[config.mk]
export PLATFORM = ihp-sg13g2
export DESIGN_NAME = controller_seq
export DESIGN_NICKNAME = d
export VERILOG_FILES = /design/src/rtl/controller_seq.sv
export SDC_FILE = /design/constraint.sdc
export NUM_CORES = 1
export LEC_CHECK = 0
export BUFFER_PORTS_ARGS = -buffer_cell sg13g2_buf_2
export CAP_MARGIN = 20
export CELL_PAD_IN_SITES_DETAIL_PLACEMENT = 1
export CELL_PAD_IN_SITES_GLOBAL_PLACEMENT = 1
export CORE_AREA = 20 20 83 86
export CTS_BUF_LIST = sg13g2_buf_4 sg13g2_buf_8 sg13g2_buf_16
export CTS_CLUSTER_DIAMETER = 120
export DETAILED_ROUTE_END_ITERATION = 7
export DIE_AREA = 0 0 103 106
export GPL_ROUTABILITY_DRIVEN = 0
export HOLD_SLACK_MARGIN = 0.12
export PLACE_DENSITY_LB_ADDON = 0.05
export SLEW_MARGIN = 20
export SYNTH_ARGS = -nofsm -noshare
export SYNTH_HDL_FRONTEND = slang
export SYNTH_SLANG_ARGS = --single-unit
[constraint.sdc]
create_clock -name clk -period 1.1 [get_ports clk]
set_clock_uncertainty 0.15 [all_clocks]
set_input_delay 0.11 -clock clk [delete_from_list [all_inputs] [get_ports clk]]
set_output_delay 0.11 -clock clk [all_outputs]
set_load 0.03 [all_outputs]
[src/rtl/controller_seq.sv]
// controller_seq: microcoded sequencer turning opcode/flags/step into a 16-bit control word
// Ports:
//   clk        system clock, all state on rising edge
//   rst_n      asynchronous active-low reset
//   opcode     instruction opcode field (bits above 3 nonzero decode as NOP)
//   flag_c     carry flag, consulted by JC at step 3
//   flag_z     zero flag, consulted by JZ at step 3
//   step_en    advance enable; low holds the step counter
//   out        control word {HLT,PC_INC,PC_EN,PC_LOAD,MAR_LOAD,MEM_EN,MEM_LOAD,IR_LOAD,
//              IR_EN,A_LOAD,A_EN,B_LOAD,ADDER_SUB,ADDER_EN,OUT_LOAD,FLAGS_LOAD}
//   stage      current step counter
//   halted     sticky halt status
//   instr_done high during the final step of the current instruction
module controller_seq #(
    parameter int unsigned OPCODE_W  = 4,
    parameter bit          EARLY_END = 1'b1
) (
    input  logic                clk,
    input  logic                rst_n,
    input  logic [OPCODE_W-1:0] opcode,
    input  logic                flag_c,
    input  logic                flag_z,
    input  logic                step_en,
    output logic [15:0]         out,
    output logic [2:0]          stage,
    output logic                halted,
    output logic                instr_done
);
    logic [2:0]  stage_q, stage_d;
    logic        halted_q, halted_d;
    logic [3:0]  op;
    logic [2:0]  last;
    logic [15:0] exec, ctrl;
    logic        s3, s4, s5, is_hlt;
    always_comb begin
        // Any set bit above the 4-bit opcode field forces the undefined code 1000 (NOP).
        op = ((opcode >> 4) != '0) ? 4'h8 : opcode[3:0];
        s3 = stage_q == 3'd3;
        s4 = stage_q == 3'd4;
        s5 = stage_q == 3'd5;
        last = 3'd3;
        exec = '0;
        case (op)
            4'h0: begin
                last = 3'd4;
                exec = s3 ? 16'h0880 : s4 ? 16'h0440 : '0;
            end
            4'h1, 4'h2: begin
                last = 3'd5;
                exec = s3 ? 16'h0880 : s4 ? 16'h0410 : s5 ? (op[1] ? 16'h004D : 16'h0045) : '0;
            end
            4'h3: begin
                last = 3'd4;
                exec = s3 ? 16'h0880 : s4 ? 16'h0220 : '0;
            end
            4'h4: exec = s3 ? 16'h00C0 : '0;
            4'h5: exec = s3 ? 16'h1080 : '0;
            4'h6: exec = (s3 && flag_c) ? 16'h1080 : '0;
            4'h7: exec = (s3 && flag_z) ? 16'h1080 : '0;
            4'hE: exec = s3 ? 16'h0022 : '0;
            // HLT has no terminating step; 7 never matches a reachable stage.
            4'hF: begin
                last = 3'd7;
                exec = s3 ? 16'h8000 : '0;
            end
            default: exec = '0;
        endcase
        ctrl = (stage_q == 3'd0) ? 16'h2800 : (stage_q == 3'd1) ? 16'h4000 :
               (stage_q == 3'd2) ? 16'h0500 : exec;
        is_hlt = s3 && op == 4'hF;
        out = halted_q ? 16'h8000 : ctrl;
        instr_done = !halted_q && (EARLY_END ? stage_q == last : s5);
        stage = stage_q;
        halted = halted_q;
        stage_d = stage_q;
        halted_d = halted_q;
        if (step_en && !halted_q) begin
            // Entering halt keeps the counter parked at step 3.
            if (is_hlt) halted_d = 1'b1;
            else stage_d = (instr_done || s5) ? 3'd0 : stage_q + 3'd1;
        end
    end
    always_ff @(posedge clk or negedge rst_n) begin
        if (!rst_n) begin
            stage_q <= 3'd0;
            halted_q <= 1'b0;
        end else begin
            stage_q <= stage_d;
            halted_q <= halted_d;
        end
    end
endmodule

==> results.py, run 1 <==
metrics = {
    "run_status": {
        "status": "finished, violations left",
        "violations": "negative setup slack",
    },
    "placement": {
        "io_buffers": 29,
        "hpwl_mm": 2.59,
    },
    "floorplanning": {
        "ios": 30,
        "die_h_um": 106,
        "die_area_um2": 10900,
        "n_tap_cell": 0,
        "initial_core_util_pct": 23.4,
        "row_count": 16,
        "die_w_um": 103,
        "core_area_um2": 3770,
    },
    "logic_synthesis": {
        "yosys-mux-area-fraction_pct": 4.12,
        "seq_area_frac_synth_pct": 22.2,
        "ys_types": 26,
        "netlist_top_cells_count": "nor2_1, and2_1, nand2b_1, nand3_1, o21ai_1",
        "syn_area_um2": 882,
        "synth_largest_area_cell": "dfrbpq_1",
        "yosysWarnings": 1,
        "ys_ff_latch": 4,
        "synth_compound_area_share_pct": 12.5,
        "synth-simple-area-share_pct": 49.4,
        "postSynthCellCount": 74,
        "synthTopCellsByArea": "dfrbpq_1, nor2_1, and2_1",
        "synth_area_per_cell_um2": 11.9,
        "synth_comb_area_leader": "simple AND/OR/NAND/NOR gates",
        "synth_top_area_share_pct": 22.2,
        "synth_most_common_cell": "nor2_1",
        "synth_flop_cell": "dfrbpq_1",
        "syn_nets": 83,
        "synth_xor_area_share_pct": 4.94,
    },
    "power_and_ir_drop": {
        "power_mw": 1.50,
        "irDropWorstVdd_v": 0.00766,
        "power.leakage_nw": 127,
        "p_per_area_nw_per_um2": 871,
    },
    "global_route": {
        "grt_pass1_vias": 830,
        "grt_pass1_wl_mm": 5.18,
        "antenna_found_initial": 0,
        "grt_max_degree": 8,
        "grtUsageTotal_pct": 4.25,
        "gr-total-overflow": 0,
    },
    "cells_and_area": {
        "syn_to_final_growth_pct": 95.5,
        "multi_input_area_um2": 688,
        "seq_area_um2": 201,
        "fillers": 294,
        "drive_gt1_share_pct": 40.1,
        "antenna_cells": 0,
        "final_util_pct": 45.7,
        "nets": 157,
    },
    "clock_tree": {
        "clock_sinks": 4,
        "clkLatencyLatePin_ns": 0.16,
        "cts_tree": "done",
        "h-tree-depth": 1,
        "path_clk_slew_ns": 0.03,
        "cts_buffer_depth": 2,
        "cts_made_buffers": 3,
        "cts-root-buf": "buf_4",
    },
    "timing": {
        "fin_crit_ns": 1.22,
        "drv_fanout": 0,
        "fmax_mhz": 821,
        "worst_pin_slew_ns": 0.193,
        "maxSlewViolCount": 0,
        "setup_viol": 18,
        "finalHoldViolCount": 0,
        "timing.slew.headroom_pct": 92.3,
        "rsz0062_at_grt": "yes",
        "worst_slack_ns": -0.118,
        "post-route-period-util_pct": 111,
    },
    "worst_setup_path": {
        "reg2reg_depth": 7,
        "critPathArrivalTime_ns": 0.96,
        "reg2reg_to": "stage[0]",
        "r2r-start": "stage[1]",
        "crit_type": "flip-flop to primary output",
        "cp-end-kind": "primary output",
        "cp.required_ns": 0.84,
        "crit_fanout": 4,
        "rrSetupSlack_ns": -0.09,
        "start_kind": "flip-flop",
    },
    "route": {
        "drtIter0Drc": 28,
        "ant_nets": 0,
        "route.metal3.wl_mm": 1.36,
        "vias_per_cell": 5.05,
        "wl_mm": 3.22,
        "top_layer_used": "Metal4",
        "drt_pre_antenna_iters": 4,
        "wl_metal2_mm": 1.84,
        "wl_metal4_um": 18,
        "dr_total_vias": 743,
        "drc": 0,
        "wire_per_inst_um": 21.9,
    },
    "flow_run": {
        "drv_cap": 0,
    },
    "min_path": {
        "min_path_cells": 5,
        "worstHoldStart": "opcode[0]",
        "hold_end": "halted",
        "min-delay-path-class": "input port to flip-flop",
    },
}
## report_power, final
group / internal (mW) / switching (mW)
sequential: 0.294 / 0.0379
combinational: 0.492 / 0.533
clock: 0.102 / 0.0431
total: 0.888 / 0.614
## metal layers
layer / GRT usage, % / vias up
Metal4: 0 / 0
Metal2: 11.2 / 339
Metal1: - / 401
Metal3: 6.48 / 3
Metal5: 0 / -
## through the flow
step / hold WS (ns) / setup TNS [ns] / cell area (um^2) / setup WS, ns / std cells
2_1_floorplan: 0.0570 / -0.273 / 949 / -0.0841 / 74
3_3_place_gp: 0.163 / -0.0430 / 1360 / -0.0185 / 128
3_5_place_dp: 0.164 / -0.177 / 1360 / -0.0434 / 128
4_1_cts: 0.233 / -1.63 / 1650 / -0.134 / 142
5_1_grt: 0.271 / -2.82 / 1720 / -0.199 / 147
6_report: 0.249 / -1.38 / 1720 / -0.118 / 147
## worst max-delay path, stage by stage (launching register included)
cell	delay (ns)
dfrbpq_2	0.21
nor2b_2	0.14
nand3_1	0.11
o21ai_1	0.12
a21o_2	0.14
buf_8	0.08
## cells in the final DEF, fill, tap and decap left out, drive strengths merged
cell type and instances:
and2 6, xnor2 2, nand2b 5, a21o 2, nor2 9, nor2b 4
nor3 6, or2 2, o21ai 5, nand4 1, and3 1, xor2 1
a21oi 2, mux2 2, dfrbpq 4, nand2 5, nor4 2, or3 1
buf 73, nand3 5, dlygate4sd3 2, a22oi 2, inv 5
## state kept, by name (all words and copies together), names as in the netlist
| signal | cells |
|---|---|
| halted | 1 |
| stage | 3 |
## worst max-delay path by stage
stage              start         end  depth (start not counted)
3_5_place_dp   opcode[3]      out[9]                          6
3_3_place_gp    stage[2]    stage[0]                          6
5_1_grt           halted      out[4]                          6
4_1_cts         stage[1]  instr_done                          5
2_1_floorplan   stage[1]    stage[0]                          5
6_report        stage[1]      out[6]                          5
## logic make-up (layout without fill, tap and decap cells)
family | after synthesis | in the layout
buf+inv | 7 | 80
compound gates | 11 | 11
flops | 4 | 4
simple gates | 47 | 47
mux | 2 | 2
xor+xnor | 3 | 3
## cell type report
| type | count | share of cell area (%) |
|---|---|---|
| Sequential cell | 4 | 11.7 |
| Multi-Input combinational cell | 63 | 39.9 |
| Timing Repair Buffer | 72 | 44.2 |
| Clock inverter | 1 | 0.316 |
| Inverter | 4 | 1.37 |
| Clock buffer | 3 | 2.53 |
## repair_timing
action	CTS	global route
resized for setup	22	10
gates cloned	0	0
hold buffers	2	0
pin swaps	5	6
setup buffers	10	7
setup endpoints to repair	17	21
hold endpoints to repair	7	0
No activity file was read; power rests on OpenSTA's default activity.
==> run 2, diff against run 1 <==
--- a/config.mk
+++ b/config.mk
@@ -15,8 +15,10 @@
 export DETAILED_ROUTE_END_ITERATION = 7
 export DIE_AREA = 0 0 103 106
 export GPL_ROUTABILITY_DRIVEN = 0
+export GPL_TIMING_DRIVEN = 0
 export HOLD_SLACK_MARGIN = 0.12
-export PLACE_DENSITY_LB_ADDON = 0.05
+export PLACE_DENSITY = 0.68
+export SETUP_SLACK_MARGIN = 0.1
 export SLEW_MARGIN = 20
 export SYNTH_ARGS = -nofsm -noshare
 export SYNTH_HDL_FRONTEND = slang
==> run 2 against run 1 <==
Compared with the run above:
- the flow still finishes with violations (negative setup slack)
- routed wire length is 10% higher
- critical path depth is 1 higher
- worst setup slack worse by 0.018 ns
- flip-flop and latch count stayed put
- cell area is 5.9% higher
- first-iteration DRC count is 46% higher
- utilization is 2.7 points higher
- register-to-register slack worse by 0.04 ns
- combinational power is 14% higher
- cell count is 4.8% lower
- largest cell class unchanged
- largest power group unchanged
- highest routed layer unchanged
==> results.py, run 2 (synthesized netlist as in run 1, its figures left out) <==
metrics = {
    "worst_setup_path": {
        "worstSetupStartpoint": "stage[1]",
        "crit_type": "flip-flop to primary output",
        "cp-end-kind": "primary output",
        "r2r-start": "stage[1]",
        "reg2reg_depth": 9,
        "reg2reg_to": "stage[2]",
        "critPathArrivalTime_ns": 0.98,
        "start_kind": "flip-flop",
        "rrSetupSlack_ns": -0.13,
        "crit_fanout": 4,
        "crit_end": "out[6]",
        "cp.required_ns": 0.84,
    },
    "run_status": {
        "violations": "negative setup slack",
        "status": "finished, violations left",
    },
    "cells_and_area": {
        "largest_reg_flops": 3,
        "drive_gt1_share_pct": 56.4,
        "nets": 151,
        "mostFrequentLayoutCells": "buf_2, buf_1, buf_8, nor2_2, buf_4",
        "syn_to_final_growth_pct": 107,
        "final_common_cell": "buf_2",
        "stdcell_area_um2": 1830,
        "antenna_cells": 0,
        "fillers": 277,
    },
    "clock_tree": {
        "clock_sinks": 4,
        "cts_buffer_depth": 2,
        "cts_tree": "done",
        "cts_made_buffers": 3,
        "h-tree-depth": 1,
        "clkLatencyLatePin_ns": 0.16,
        "path_clk_slew_ns": 0.03,
        "cts-root-buf": "buf_4",
    },
    "power_and_ir_drop": {
        "power.leakage_nw": 127,
        "p_per_area_nw_per_um2": 903,
        "irDropWorstVdd_v": 0.00882,
        "power_mw": 1.65,
    },
    "global_route": {
        "grt_max_degree": 9,
        "grtUsageTotal_pct": 4.61,
        "grt_pass1_vias": 808,
        "antenna_found_initial": 0,
        "grt_pass1_wl_mm": 5.52,
        "gr-total-overflow": 0,
    },
    "route": {
        "wire_per_inst_um": 25.3,
        "ant_nets": 0,
        "vias_per_cell": 5.41,
        "dr_total_vias": 757,
        "wl_mm": 3.54,
        "drtIter0Drc": 41,
        "drt_pre_antenna_iters": 4,
        "drc": 0,
    },
    "placement": {
        "dpl_cell_area_um2": 1230,
        "io_buffers": 28,
        "dpl_worst_slack_ns": -0.250,
        "hpwl_mm": 2.49,
    },
    "floorplanning": {
        "die_w_um": 103,
        "ios": 30,
        "row_count": 16,
        "die_h_um": 106,
        "n_tap_cell": 0,
        "die_area_um2": 10900,
        "initial_core_util_pct": 23.4,
        "core_area_um2": 3770,
    },
    "timing": {
        "post-route-period-util_pct": 112,
        "drv_fanout": 0,
        "worst_pin_slew_ns": 0.201,
        "fmax_mhz": 809,
        "worst_slack_ns": -0.136,
        "maxSlewViolCount": 0,
        "setup_viol": 18,
        "fin_hold_ws_ns": 0.196,
        "timing.slew.headroom_pct": 92.0,
        "finalHoldViolCount": 0,
        "fin_crit_ns": 1.24,
        "rsz0062_at_grt": "yes",
    },
    "min_path": {
        "min-delay-path-class": "flip-flop to flip-flop",
    },
    "flow_run": {
        "drv_cap": 0,
    },
}
[run 2: timing repair]
action	in CTS	in global routing
hold buffers	2	0
pin swaps	17	10
setup buffers	25	6
endpoints found under the hold margin	8	0
resized for setup	37	11
cloned	0	0
endpoints found under the setup margin	20	21
[run 2: final cells by class]
class / instances / area [um^2] / area share (%)
buffer: 3 / 54.4 / 2.98
clock buffer: 3 / 43.5 / 2.39
inverter: 4 / 27.2 / 1.49
multi-input combinational: 63 / 728 / 39.9
sequential: 4 / 203 / 11.1
timing repair buffer: 63 / 769 / 42.1
[run 2: metrics by stage]
stage          util (%)  setup TNS (ns)  cells
2_1_floorplan         -          -0.270     74
3_3_place_gp       32.2          -0.673    102
3_5_place_dp       32.5           -1.50    104
4_1_cts            45.6           -1.39    134
5_1_grt            48.4           -3.17    140
6_report           48.4           -1.87    140
[run 2: worst max-delay path, stage by stage (launching register included)]
cell	delay (ns)
dfrbpq_2	0.20
nor2b_2	0.13
buf_1	0.08
nand3_1	0.08
o21ai_1	0.11
a21o_2	0.13
buf_8	0.08
[run 2: worst min path at each step]
stage,slack [ns],depth (start not counted),to,from
floorplan,0.06,0,halted,rst_n
global placement,0.16,1,halted,rst_n
detailed placement,0.16,1,halted,rst_n
CTS,0.20,1,halted,halted
global route,0.21,1,halted,halted
finish,0.20,1,halted,halted
[run 2: power by group]
| part | total [mW] | switching, mW | internal, mW |
|---|---|---|---|
| Sequential | 0.346 | 0.0491 | 0.297 |
| Combinational | 1.16 | 0.574 | 0.582 |
| Clock | 0.145 | 0.0463 | 0.0991 |
[run 2: routing by layer]
| metal | global-route usage, % | up-vias | wire length [um] |
|---|---|---|---|
| Metal2 | 12.0 | 367 | 1960 |
| Metal4 | 0 | 0 | 28 |
| Metal3 | 7.14 | 4 | 1550 |
| Metal1 | - | 386 | - |
| Metal5 | 0 | - | 0 |
